--- config.mk ---
export PLATFORM = asap7
export DESIGN_NAME = hamm_err_monitor
export DESIGN_NICKNAME = d
export VERILOG_FILES = /design/src/rtl/hamm_pkg.sv /design/src/rtl/hamm_skid_buf.sv /design/src/rtl/hamm_err_monitor.sv
export SDC_FILE = /design/constraint.sdc
export NUM_CORES = 1
export LEC_CHECK = 0
export BUFFER_PORTS_ARGS = -buffer_cell BUFx2_ASAP7_75t_R
export CORE_ASPECT_RATIO = 0.7
export CORE_MARGIN = 2.5
export CORE_UTILIZATION = 38
export CORNER = TC
export DETAILED_ROUTE_END_ITERATION = 12
export PLACE_DENSITY = 0.7
export SLEW_MARGIN = 20
export SYNTH_ARGS = -nofsm -noshare
export SYNTH_HDL_FRONTEND = slang
export SYNTH_HIERARCHICAL = 1
export SYNTH_MINIMUM_KEEP_SIZE = 0
export SYNTH_SLANG_ARGS = --single-unit
--- constraint.sdc ---
# times in ps, capacitances in fF
create_clock -name clk -period 460 [get_ports clk]
set_input_delay 69 -clock clk [delete_from_list [all_inputs] [get_ports clk]]
set_output_delay 69 -clock clk [all_outputs]
set_load 2 [all_outputs]
--- src/rtl/hamm_pkg.sv ---
// Shared definitions for the Hamming error monitor: data/syndrome widths
// and the health FSM state encoding.
package hamm_pkg;

  localparam int DATA_W = 8;
  localparam int SYN_W  = 4;

  typedef enum logic [1:0] {
    ST_OK    = 2'd0,
    ST_WARN  = 2'd1,
    ST_ALARM = 2'd2
  } hamm_state_e;

endpackage

--- src/rtl/hamm_skid_buf.sv ---
// Two-entry skid buffer. The main register drives the output; the skid
// register catches one extra word when the consumer stalls. in_ready is
// registered and drops only once the skid entry is occupied.
module hamm_skid_buf #(
  parameter int WIDTH = 9
) (
  input  logic             clk,
  input  logic             rst_n,
  input  logic             in_valid,
  output logic             in_ready,
  input  logic [WIDTH-1:0] in_data,
  output logic             out_valid,
  input  logic             out_ready,
  output logic [WIDTH-1:0] out_data
);

  logic             main_valid_reg, main_valid_next;
  logic [WIDTH-1:0] main_data_reg,  main_data_next;
  logic             skid_valid_reg, skid_valid_next;
  logic [WIDTH-1:0] skid_data_reg,  skid_data_next;
  logic             in_ready_reg,   in_ready_next;
  logic             push;

  assign push = in_valid && in_ready_reg;

  // Next-state for both entries; the main entry only changes when it is
  // empty or being consumed, so the output holds steady under a stall.
  always_comb begin
    main_valid_next = main_valid_reg;
    main_data_next  = main_data_reg;
    skid_valid_next = skid_valid_reg;
    skid_data_next  = skid_data_reg;
    if (skid_valid_reg) begin
      if (out_ready) begin
        main_data_next  = skid_data_reg;
        skid_valid_next = 1'b0;
      end
    end else if (push) begin
      if (!main_valid_reg || out_ready) begin
        main_valid_next = 1'b1;
        main_data_next  = in_data;
      end else begin
        skid_valid_next = 1'b1;
        skid_data_next  = in_data;
      end
    end else if (main_valid_reg && out_ready) begin
      main_valid_next = 1'b0;
    end
    in_ready_next = !skid_valid_next;
  end

  // Buffer registers; reset empties both entries and holds in_ready low.
  always_ff @(posedge clk or negedge rst_n) begin
    if (!rst_n) begin
      main_valid_reg <= 1'b0;
      main_data_reg  <= '0;
      skid_valid_reg <= 1'b0;
      skid_data_reg  <= '0;
      in_ready_reg   <= 1'b0;
    end else begin
      main_valid_reg <= main_valid_next;
      main_data_reg  <= main_data_next;
      skid_valid_reg <= skid_valid_next;
      skid_data_reg  <= skid_data_next;
      in_ready_reg   <= in_ready_next;
    end
  end

  assign in_ready  = in_ready_reg;
  assign out_valid = main_valid_reg;
  assign out_data  = main_data_reg;

endmodule

--- src/rtl/hamm_err_monitor.sv ---
// Hamming decoder error monitor: forwards clean/corrected words through a
// skid buffer, drops uncorrectable words, keeps saturating error totals and
// a windowed double-bit health FSM (OK/WARN/ALARM).
// Optional syndrome log enabled by defining HAMM_SYNDROME_LOG_EN.
module hamm_err_monitor
  import hamm_pkg::*;
#(
  parameter int CNT_W        = 16,
  parameter int ALARM_THRESH = 4,
  parameter int WINDOW_LEN   = 256
) (
  input  logic              clk,
  input  logic              rst_n,
  input  logic              in_valid,
  output logic              in_ready,
  input  logic [DATA_W-1:0] in_data,
  input  logic              single_bit_error,
  input  logic              double_bit_error,
  input  logic [SYN_W-1:0]  syndrome,
  output logic              out_valid,
  input  logic              out_ready,
  output logic [DATA_W-1:0] out_data,
  output logic              out_corr,
  output logic [CNT_W-1:0]  sb_count,
  output logic [CNT_W-1:0]  db_count,
  output logic              alarm,
  input  logic              clr
`ifdef HAMM_SYNDROME_LOG_EN
  ,
  output logic [SYN_W-1:0]  last_syndrome
`endif
);

  localparam logic [CNT_W-1:0] CNT_MAX  = '1;
  localparam logic [15:0]      WIN_LAST = 16'(WINDOW_LEN - 1);
  localparam logic [7:0]       THRESH   = 8'(ALARM_THRESH);

  logic              accept;
  logic              is_sb;
  logic              is_db;
  logic              win_wrap;
  logic [7:0]        win_db_base;
  logic [DATA_W:0]   skid_out;

  logic [CNT_W-1:0]  sb_cnt_reg, sb_cnt_next;
  logic [CNT_W-1:0]  db_cnt_reg, db_cnt_next;
  logic [15:0]       win_cnt_reg, win_cnt_next;
  logic [7:0]        win_db_reg, win_db_next;
  hamm_state_e       state_reg, state_next;

  assign accept = in_valid && in_ready;
  assign is_db  = double_bit_error;
  assign is_sb  = single_bit_error && !double_bit_error;

  // Only words without an uncorrectable error enter the output path.
  hamm_skid_buf #(
    .WIDTH(DATA_W + 1)
  ) u_skid (
    .clk      (clk),
    .rst_n    (rst_n),
    .in_valid (in_valid && !double_bit_error),
    .in_ready (in_ready),
    .in_data  ({single_bit_error, in_data}),
    .out_valid(out_valid),
    .out_ready(out_ready),
    .out_data (skid_out)
  );

  assign out_corr = skid_out[DATA_W];
  assign out_data = skid_out[DATA_W-1:0];

  // A word accepted on the wrap cycle belongs to the new window, so its
  // double-bit contribution is added on top of a cleared window count.
  assign win_wrap    = (win_cnt_reg == WIN_LAST);
  assign win_db_base = win_wrap ? 8'd0 : win_db_reg;

  // Counter, window and FSM next-state; clr overrides any same-cycle accept.
  always_comb begin
    sb_cnt_next  = sb_cnt_reg;
    db_cnt_next  = db_cnt_reg;
    win_cnt_next = win_cnt_reg;
    win_db_next  = win_db_reg;
    state_next   = state_reg;
    if (clr) begin
      sb_cnt_next  = '0;
      db_cnt_next  = '0;
      win_cnt_next = '0;
      win_db_next  = '0;
      state_next   = ST_OK;
    end else if (accept) begin
      if (is_sb && sb_cnt_reg != CNT_MAX) sb_cnt_next = sb_cnt_reg + CNT_W'(1);
      if (is_db && db_cnt_reg != CNT_MAX) db_cnt_next = db_cnt_reg + CNT_W'(1);
      win_cnt_next = win_wrap ? 16'd0 : win_cnt_reg + 16'd1;
      win_db_next  = win_db_base + 8'(is_db && win_db_base != 8'hFF);
      case (state_reg)
        ST_OK: begin
          if (is_db) state_next = (win_db_next >= THRESH) ? ST_ALARM : ST_WARN;
        end
        ST_WARN: begin
          if (win_db_next >= THRESH)              state_next = ST_ALARM;
          else if (win_wrap && win_db_next == '0) state_next = ST_OK;
        end
        default: state_next = state_reg;
      endcase
    end
  end

  // Counter, window and FSM state registers.
  always_ff @(posedge clk or negedge rst_n) begin
    if (!rst_n) begin
      sb_cnt_reg  <= '0;
      db_cnt_reg  <= '0;
      win_cnt_reg <= '0;
      win_db_reg  <= '0;
      state_reg   <= ST_OK;
    end else begin
      sb_cnt_reg  <= sb_cnt_next;
      db_cnt_reg  <= db_cnt_next;
      win_cnt_reg <= win_cnt_next;
      win_db_reg  <= win_db_next;
      state_reg   <= state_next;
    end
  end

  assign sb_count = sb_cnt_reg;
  assign db_count = db_cnt_reg;
  assign alarm    = (state_reg == ST_ALARM);

`ifdef HAMM_SYNDROME_LOG_EN
  logic [SYN_W-1:0] last_syn_reg;

  // Capture the syndrome of every accepted erroneous word.
  always_ff @(posedge clk or negedge rst_n) begin
    if (!rst_n)                                             last_syn_reg <= '0;
    else if (clr)                                           last_syn_reg <= '0;
    else if (accept && (single_bit_error || double_bit_error)) last_syn_reg <= syndrome;
  end

  assign last_syndrome = last_syn_reg;
`else
  logic unused_syndrome;
  assign unused_syndrome = ^syndrome;
`endif

endmodule

==> qor.csv, run 1 <==
metric,value,unit
Max Cap Viol,0,
pins over their slew limit,0,
Rel. slew slack,0.371,
CP most frequent cell,OR5x1,
switching pwr,134,uW
wl on M2,475,um
Crit. path cell count,6,
vias post-DR,4289,
FILL cells,808,
WS Path Type,reg -> reg,
Area contributors post-synth,"DFFASRHQNx1 (48%), NAND2x1 (6.6%), AND3x1 (5.5%)",
All-Layer GR Usage,0.0470,
wire length of the first global-routing pass,1.95,mm
post-cts resize count,0,
ANT nets after route,0,
final count of negative-setup-slack endpoints,0,
most frequent cells in the layout,"DFFASRHQNx1 (79), TIEHIx1 (79), BUFx2 (58)",
leading area contributor after synthesis,DFFASRHQNx1,
Yosys reg bits,79,
M3 routed WL,588,um
Layout Utilization,0.466,
TritonCTS clock tree,done,
Cells after Synth,430,
crit path DAT,437,ps
"Seq/Total Area, Yosys",0.483,
vias in the first global route,3865,
register share of total power,0.435,
Leak,50.5,nW
Area Growth Syn to Fin,17.0,%
synth warn,33,
top-area cell type share of the netlist area,0.483,
unrepaired setup endpoints after global routing,no,
"Req. time, crit path",508,ps
outcome,finished clean,
Antenna Cells,0,
R2R cell count,6,
root buffer cell,BUFx4,
die height,15.7,um
final WL,1.23,mm
synthesized area per cell,0.144,um2
Core Box Area,156,um2
GRT overflow,0,
port bufs,58,
CTS H-Tree Depth,3,
register area,29.9,um2
row count,38,
clk slew on worst S/H paths,25,ps
maximum fanout along the worst path,10,
# nets final,582,
achievable clock frequency,2580,MHz
pin count of the biggest net entering global routing,42,
initial core utilization,0.398,
TritonCTS Sinks,79,
Fin Clk Skew,4.75,ps
Gate power share,0.208,
post-synthesis cell type count,34,
crit end category,register,
DRC viols,0,
hold_buf cts,0,
CTS Buffer Depth,2,
share of post-route cells with drive strength above 1,0.280,
"Hold Vio Cnt, Final",0,
PwrDens,5570,mW/mm2
WP buf/inv,1,
setup tns final,0,ps
Num CTS Buffers,9,
Final Cycle Share,0.844,
HP Class,in -> reg,
Routability Congestion,0.535,
drt pass-1 iters,2,
Syn Std Cell Area,62.0,um2
Switching Fraction,0.333,
VDD IR max,1770,uV
CP max stage cell,OR5x1,
Die W,20.3,um
Hold Path Depth,2,
die area,318,um2
actual slew at the worst max-slew pin,201,ps
Async SR Flop Fraction,1.00,
startpoint types,register,
clock latency on the worst-skew pair,65,ps
hold wc startpoint,out_ready,
M4 wire length,95,um
wire length per cell,1.91,um
CP top delay family,simple AND/OR/NAND/NOR gates,
Power Internal,270,uW
Setup Buffers After CTS,0,
worst-path cell chain,OR3x1 -> OR5x1 -> OR5x1 -> OR5x1 -> AO221x1 -> INVx2,
drt first-iter violations,90,
fin crit period,388,ps
"slowest stage delay, CP",82,ps
ys flop type,DFFASRHQNx1,
detailed placer's ending HPWL,904,um
I/O pin total,63,
area of the multi-input gates,27.7,um2
RR Startpoint,sb_count[0],
crit path from,sb_count[0],
power share of the clock group,0.356,
vias per cell,6.66,
-- per-layer routing --
| layer | vias up | part of all wire | track usage |
|---|---|---|---|
| M2 | 2400 | 0.39 | 0.104 |
| M6 | 0 | 0 | 0 |
| M5 | 0 | 0.055 | 0.0205 |
| M3 | 201 | 0.48 | 0.0893 |
| M4 | 57 | 0.077 | 0.0165 |
| M7 | - | 0 | 0 |
| M1 | 1631 | - | - |
-- path summary, 6_finish.rpt --
check | slack [ps] | to
worst min register to register | 57 | u_skid/out_data[4]
min in group asynchronous | 39 | u_skid/skid_data_reg[2]
max in group asynchronous | 319 | state_reg[0]
worst max register to register | 72 | sb_count[14]
worst max-delay path | 72 | sb_count[14]
worst min-delay path | 20 | u_skid/skid_valid_reg
-- cell families (layout without fill, tap and decap cells) --
logic type / after synthesis / in the layout / synth area share
buffers and inverters: 75 / 136 / 0.0675
AO/OA/AOI/OAI: 79 / 79 / 0.142
flip-flops: 79 / 79 / 0.483
XOR/XNOR: 13 / 13 / 0.0336
AND/OR/NAND/NOR: 182 / 182 / 0.272
other: 2 / 79 / 0.00141
-- worst reg2reg max path, delay by kind of cell, from the launching register on --
kind | cells | stage delay (ps)
AND/OR/NAND/NOR | 4 | 254
buffers and inverters | 1 | 8
flip-flops | 1 | 75
AO/OA/AOI/OAI | 1 | 36
-- per-stage QoR --
stage                     setup slack [ps]  area, um2  hold slack, ps  total power, mW  instances
final                                 71.7       72.5            20.2            0.404        644
after global routing                  59.3       72.5            15.3            0.419        644
after CTS                             72.2       72.5            17.6            0.407        644
after detailed placement              77.3       70.6            58.3            0.265        628
after global placement                80.8       70.6            58.1            0.264        628
after floorplan                        102       65.3            47.8            0.243        507
-- power by group through the flow --
stage | registers, mW | logic, mW | clock network (mW)
global route | 0.177 | 0.0896 | 0.152
detailed placement | 0.181 | 0.0848 | 0
global placement | 0.180 | 0.0840 | 0
finish | 0.176 | 0.0841 | 0.144
floorplan | 0.179 | 0.0641 | 0
CTS | 0.176 | 0.0851 | 0.146
-- synthesized netlist by cell type (11+ instances only) --
master / number
INVx1: 55
BUFx2: 12
DFFASRHQNx1: 79
OR4x1: 11
AND2x2: 18
AO21x1: 14
OR3x1: 22
OAI21x1: 12
AND3x1: 39
AOI21x1: 16
NAND2x1: 47
OR2x2: 15
OA21x2: 21
-- layout make-up --
type | instances | share of cell area
Multi-Input combinational cell | 274 | 0.383
Sequential cell | 79 | 0.413
Clock buffer | 13 | 0.0231
Timing Repair Buffer | 62 | 0.0639
Tie cell | 79 | 0.0476
Clock inverter | 3 | 0.00362
Inverter | 58 | 0.0356
Tap cell | 76 | 0.0306
Note: power is estimated with default switching activity, not from simulation.
==> run 2: changes to the inputs <==
==> constraint.sdc (replaced) <==
# times in ps, capacitances in fF
create_clock -name clk -period 390 [get_ports clk]
set_input_delay 58.5 -clock clk [delete_from_list [all_inputs] [get_ports clk]]
set_output_delay 58.5 -clock clk [all_outputs]
set_load 2 [all_outputs]
==> run 2 against run 1 <==
Register-to-register slack worse by 48 ps. Non-clock buffer count up 4. Routed wire length up 0.65%. Count of clock-buffer cells in the layout unchanged. Final cell count up 0.47%.
==> qor.csv, run 2 (same netlist as run 1, synthesis figures left out) <==
metric,value,unit,change
root buffer cell,BUFx4,,unchanged
hold_buf cts,0,,unchanged
vias post-DR,4314,,was 4289
post-cts resize count,0,,unchanged
cell area after layout,72.6,um2,was 72.5 um2
vias per cell,6.67,,was 6.66
Fin Clk Skew,4.80,ps,was 4.75 ps
crit path DAT,414,ps,was 437 ps
Setup Buffers After CTS,0,,unchanged
ANT nets after route,0,,unchanged
All-Layer GR Usage,0.0475,,was 0.0470
die height,15.7,um,unchanged
Num CTS Buffers,9,,unchanged
unrepaired setup endpoints after global routing,no,,unchanged
clock latency on the worst-skew pair,65,ps,about the same
clk slew on worst S/H paths,24,ps,was 25 ps
HP Class,in -> reg,,unchanged
achievable clock frequency,2730,MHz,was 2580 MHz
FILL cells,809,,was 808
share of post-route cells with drive strength above 1,0.284,,was 0.280
Post-Layout Cell Count,647,,was 644
row count,38,,unchanged
area of the multi-input gates,27.7,um2,unchanged
"Hold Vio Cnt, Final",0,,unchanged
# nets final,586,,was 582
wire length of the first global-routing pass,1.98,mm,was 1.95 mm
Core Box Area,156,um2,unchanged
wire length per cell,1.91,um,about the same
TritonCTS clock tree,done,,unchanged
CTS Buffer Depth,2,,unchanged
startpoint types,register,,unchanged
most frequent cells in the layout,"DFFASRHQNx1 (79), TIEHIx1 (79), BUFx2 (59)",,"was DFFASRHQNx1 (79), TIEHIx1 (79), BUFx2 (58)"
vias in the first global route,3953,,was 3865
CP top delay family,simple AND/OR/NAND/NOR gates,,unchanged
pin count of the biggest net entering global routing,80,,was 42
CP max stage cell,OR5x1,,unchanged
"Req. time, crit path",438,ps,was 508 ps
drt first-iter violations,108,,was 90
TritonCTS Sinks,79,,unchanged
Placed Cells,632,,was 628
die area,318,um2,unchanged
drt pass-1 iters,4,,was 2
Routability Congestion,0.511,,was 0.535
Antenna Cells,0,,unchanged
Die W,20.3,um,unchanged
WS Path Type,reg -> reg,,unchanged
VDD IR max,1920,uV,was 1770 uV
worst-path cell chain,OR3x1 -> OR5x1 -> OR5x1 -> OR5x1 -> AO221x1 -> INVx2,,unchanged
final count of negative-setup-slack endpoints,0,,unchanged
CP most frequent cell,OR5x1,,unchanged
DRC viols,0,,unchanged
WP buf/inv,1,,unchanged
I/O pin total,63,,unchanged
GRT overflow,0,,unchanged
Final Cycle Share,0.939,,was 0.844
outcome,finished clean,,unchanged
register area,29.9,um2,unchanged
setup tns final,0,ps,unchanged
Layout Utilization,0.466,,about the same
CTS H-Tree Depth,3,,unchanged
Rel. slew slack,0.358,,was 0.371
final WL,1.24,mm,was 1.23 mm
detailed placer's ending HPWL,908,um,was 904 um
initial core utilization,0.398,,unchanged
Area Growth Syn to Fin,17.2,%,was 17.0%
maximum fanout along the worst path,10,,unchanged
PwrDens,6330,mW/mm2,was 5570 mW/mm2
Max Cap Viol,0,,unchanged
"slowest stage delay, CP",80,ps,was 82 ps
port bufs,58,,unchanged
crit end category,register,,unchanged
fin crit period,366,ps,was 388 ps
actual slew at the worst max-slew pin,205,ps,was 201 ps
Leak,50.9,nW,was 50.5 nW
placed cell area,70.9,um2,was 70.6 um2
pins over their slew limit,0,,unchanged
==> run 2: changes by cell type in the layout (fill, tap and decap cells not counted), sizes merged <==
cell,before,now
BUF,75,79
INV,61,60
==> run 2: final timing paths <==
check,depth (start not counted),end,start,slack (ps)
min in group asynchronous,2,win_cnt_reg[14],rst_n,10
min reg2reg,1,u_skid/out_data[8],u_skid/out_data[8],57
max reg2reg,6,sb_count[14],sb_count[1],24
max in group asynchronous,2,u_skid/out_data[0],rst_n,315
max,6,sb_count[14],sb_count[1],24
min,2,u_skid/skid_valid_reg,out_ready,10
==> run 2: worst reg2reg max path, delay by kind of cell, from the launching register on <==
kind            cells  stage delay, ps
flops               1              67
simple gates        4             240
compound gates      1              36
buf+inv             1               8
==> run 2: stage by stage <==
step	worst slack (ps)	total power, mW	hold WS, ps
after global routing	15.2	0.478	6.04
after detailed placement	29.2	0.314	58.4
after floorplan	31.5	0.286	37.3
after global placement	34.1	0.312	57.9
final	23.6	0.460	9.61
after CTS	24.1	0.464	7.60
==> run 2: power by group <==
group          total (mW)  internal [mW]  switching [mW]
Clock               0.153         0.0720          0.0807
Combinational      0.0996         0.0455          0.0541
Sequential          0.208          0.189          0.0184
==> run 2: cell type report <==
class | instances | share of cell area
Inverter | 58 | 0.0355
Multi-Input combinational cell | 274 | 0.382
Timing Repair Buffer | 66 | 0.0687
Clock inverter | 2 | 0.00241
Tap cell | 76 | 0.0305
Sequential cell | 79 | 0.412
Clock buffer | 13 | 0.0209
Tie cell | 79 | 0.0476
==> run 2: per-layer routing <==
metal	wire, um	share of wire	vias up	GRT usage
M1	-	-	1638	-
M2	485	0.39	2403	0.107
M3	595	0.48	219	0.0897
M4	98	0.079	54	0.0200
M5	56	0.045	0	0.0154
M6	0	0	0	0
M7	0	0	-	0
==> run 3: changes to the inputs <==
==> constraint.sdc (replaced) <==
# times in ps, capacitances in fF
create_clock -name clk -period 459 [get_ports clk]
set_input_delay 68.85 -clock clk [delete_from_list [all_inputs] [get_ports clk]]
set_output_delay 68.85 -clock clk [all_outputs]
set_load 2 [all_outputs]
==> run 3 against run 2 <==
Combinational power decreased by 15%. Fmax decreased by 5.8%. Design area decreased by 0.54%. Flip-flop and latch count unchanged. Non-clock buffer count decreased by 4. Utilization decreased by 0.25 points. Routed wire length decreased by 0.49%. Sequential share of layout area increased by 0.22 points.
==> qor.csv, run 3 (same netlist as run 1, synthesis figures left out) <==
metric,value,unit,change
outcome,finished clean,,unchanged
Placed Cells,628,,was 632
crit end category,register,,unchanged
ANT nets after route,0,,unchanged
PwrDens,5370,mW/mm2,was 6330 mW/mm2
setup tns final,0,ps,unchanged
CTS H-Tree Depth,3,,unchanged
WS Path Type,reg -> reg,,unchanged
clk slew on worst S/H paths,25,ps,was 24 ps
Setup Buffers After CTS,0,,unchanged
# nets final,582,,was 586
achievable clock frequency,2570,MHz,was 2730 MHz
share of post-route cells with drive strength above 1,0.280,,was 0.284
unrepaired setup endpoints after global routing,no,,unchanged
"Req. time, crit path",507,ps,was 438 ps
Hold Slack,19.7,ps,was 9.61 ps
Leak,50.0,nW,was 50.9 nW
FILL cells,786,,was 809
Layout Utilization,0.464,,was 0.466
vias post-DR,4213,,was 4314
Core Box Area,156,um2,unchanged
initial core utilization,0.398,,unchanged
vias in the first global route,3900,,was 3953
startpoint types,register,,unchanged
clock latency on the worst-skew pair,66,ps,was 65 ps
drt first-iter violations,125,,was 108
root buffer cell,BUFx4,,unchanged
pin count of the biggest net entering global routing,42,,was 80
M2 Use GR,0.106,,was 0.107
actual slew at the worst max-slew pin,202,ps,was 205 ps
drt pass-1 iters,3,,was 4
wire length per cell,1.91,um,about the same
final WL,1.23,mm,was 1.24 mm
fin crit period,389,ps,was 366 ps
Max Cap Viol,0,,unchanged
VDD IR max,2100,uV,was 1920 uV
All-Layer GR Usage,0.0471,,was 0.0475
DRC viols,0,,unchanged
detailed placer's ending HPWL,913,um,was 908 um
Post-Layout Cell Count,644,,was 647
post-cts resize count,0,,unchanged
row count,38,,unchanged
M3 Usage GRT,0.0869,,was 0.0897
Final Cycle Share,0.847,,was 0.939
HP Class,in -> reg,,unchanged
hold_buf cts,0,,unchanged
"Hold Vio Cnt, Final",0,,unchanged
maximum fanout along the worst path,10,,unchanged
crit path DAT,437,ps,was 414 ps
M4 global-route usage,0.0199,,was 0.0200
Die W,20.3,um,unchanged
crit path from,sb_count[0],,was sb_count[1]
Rel. slew slack,0.368,,was 0.358
busiest layer in global routing,M2,,unchanged
Fin Clk Skew,5.08,ps,was 4.80 ps
Num CTS Buffers,9,,unchanged
I/O pin total,63,,unchanged
most frequent cells in the layout,"DFFASRHQNx1 (79), TIEHIx1 (79), BUFx2 (58)",,"was DFFASRHQNx1 (79), TIEHIx1 (79), BUFx2 (59)"
Area Growth Syn to Fin,16.6,%,was 17.2%
TritonCTS clock tree,done,,unchanged
Antenna Cells,0,,unchanged
GRT overflow,0,,unchanged
port bufs,58,,unchanged
pins over their slew limit,0,,unchanged
die height,15.7,um,unchanged
CTS Buffer Depth,2,,unchanged
TritonCTS Sinks,79,,unchanged
final count of negative-setup-slack endpoints,0,,unchanged
RR Startpoint,sb_count[0],,was sb_count[1]
hold wc startpoint,out_ready,,unchanged
die area,318,um2,unchanged
vias per cell,6.54,,was 6.67
wire length of the first global-routing pass,1.96,mm,was 1.98 mm
Routability Congestion,0.530,,was 0.511
run 3: cell types whose count changed in the layout (fill, tap and decap cells not counted):
cell,before,now
BUFx10,0,1
BUFx3,7,3
INVx6,0,1
INVx4,2,1
BUFx8,3,0
BUFx2,59,58
INVx5,0,1
INVx3,0,3
run 3: path summary, 6_finish.rpt:
check                                     endpoint  cells past startpoint  slack [ps]
min                          u_skid/skid_valid_reg                      2          20
max                                   sb_count[14]                      6          70
min reg2reg                     u_skid/out_data[0]                      1          57
max in group asynchronous           win_cnt_reg[5]                      2         316
min in group asynchronous  u_skid/skid_data_reg[4]                      1          41
max reg2reg                           sb_count[14]                      6          70
run 3: power by group:
group          internal (mW)  total (mW)  switching [mW]
logic                 0.0383      0.0844          0.0461
clock network         0.0510       0.127          0.0760
registers              0.161       0.177          0.0157
run 3: metrics by stage:
stage / power (mW) / cell area [um2] / worst slack (ps)
CTS: 0.392 / 72.2 / 72.0
global route: 0.403 / 72.2 / 60.1
finish: 0.388 / 72.2 / 70.0
detailed placement: 0.266 / 70.6 / 77.8
global placement: 0.265 / 70.6 / 79.8
floorplan: 0.243 / 65.3 / 101
run 3: critical path, cell delays in order (launching register included):
cell,delay (ps)
DFFASRHQNx1,74
OR3x1,45
OR5x1,65
OR5x1,83
OR5x1,60
AO221x1,36
INVx2,8
run 3: area by class of cell:
class	instances	area, um2	share of cell area
timing repair buffer	62	4.64	0.0642
clock inverter	6	0.525	0.00727
sequential	79	29.9	0.415
clock buffer	10	1.12	0.0155
inverter	58	2.58	0.0357
tap	76	2.22	0.0307
tie	79	3.46	0.0478
multi-input combinational	274	27.7	0.384
run 3: layer usage:
metal,vias to the layer above,wire [um]
M7,-,0
M6,0,0
M5,0,75
M4,55,90
M3,192,575
M2,2335,488
M1,1631,-
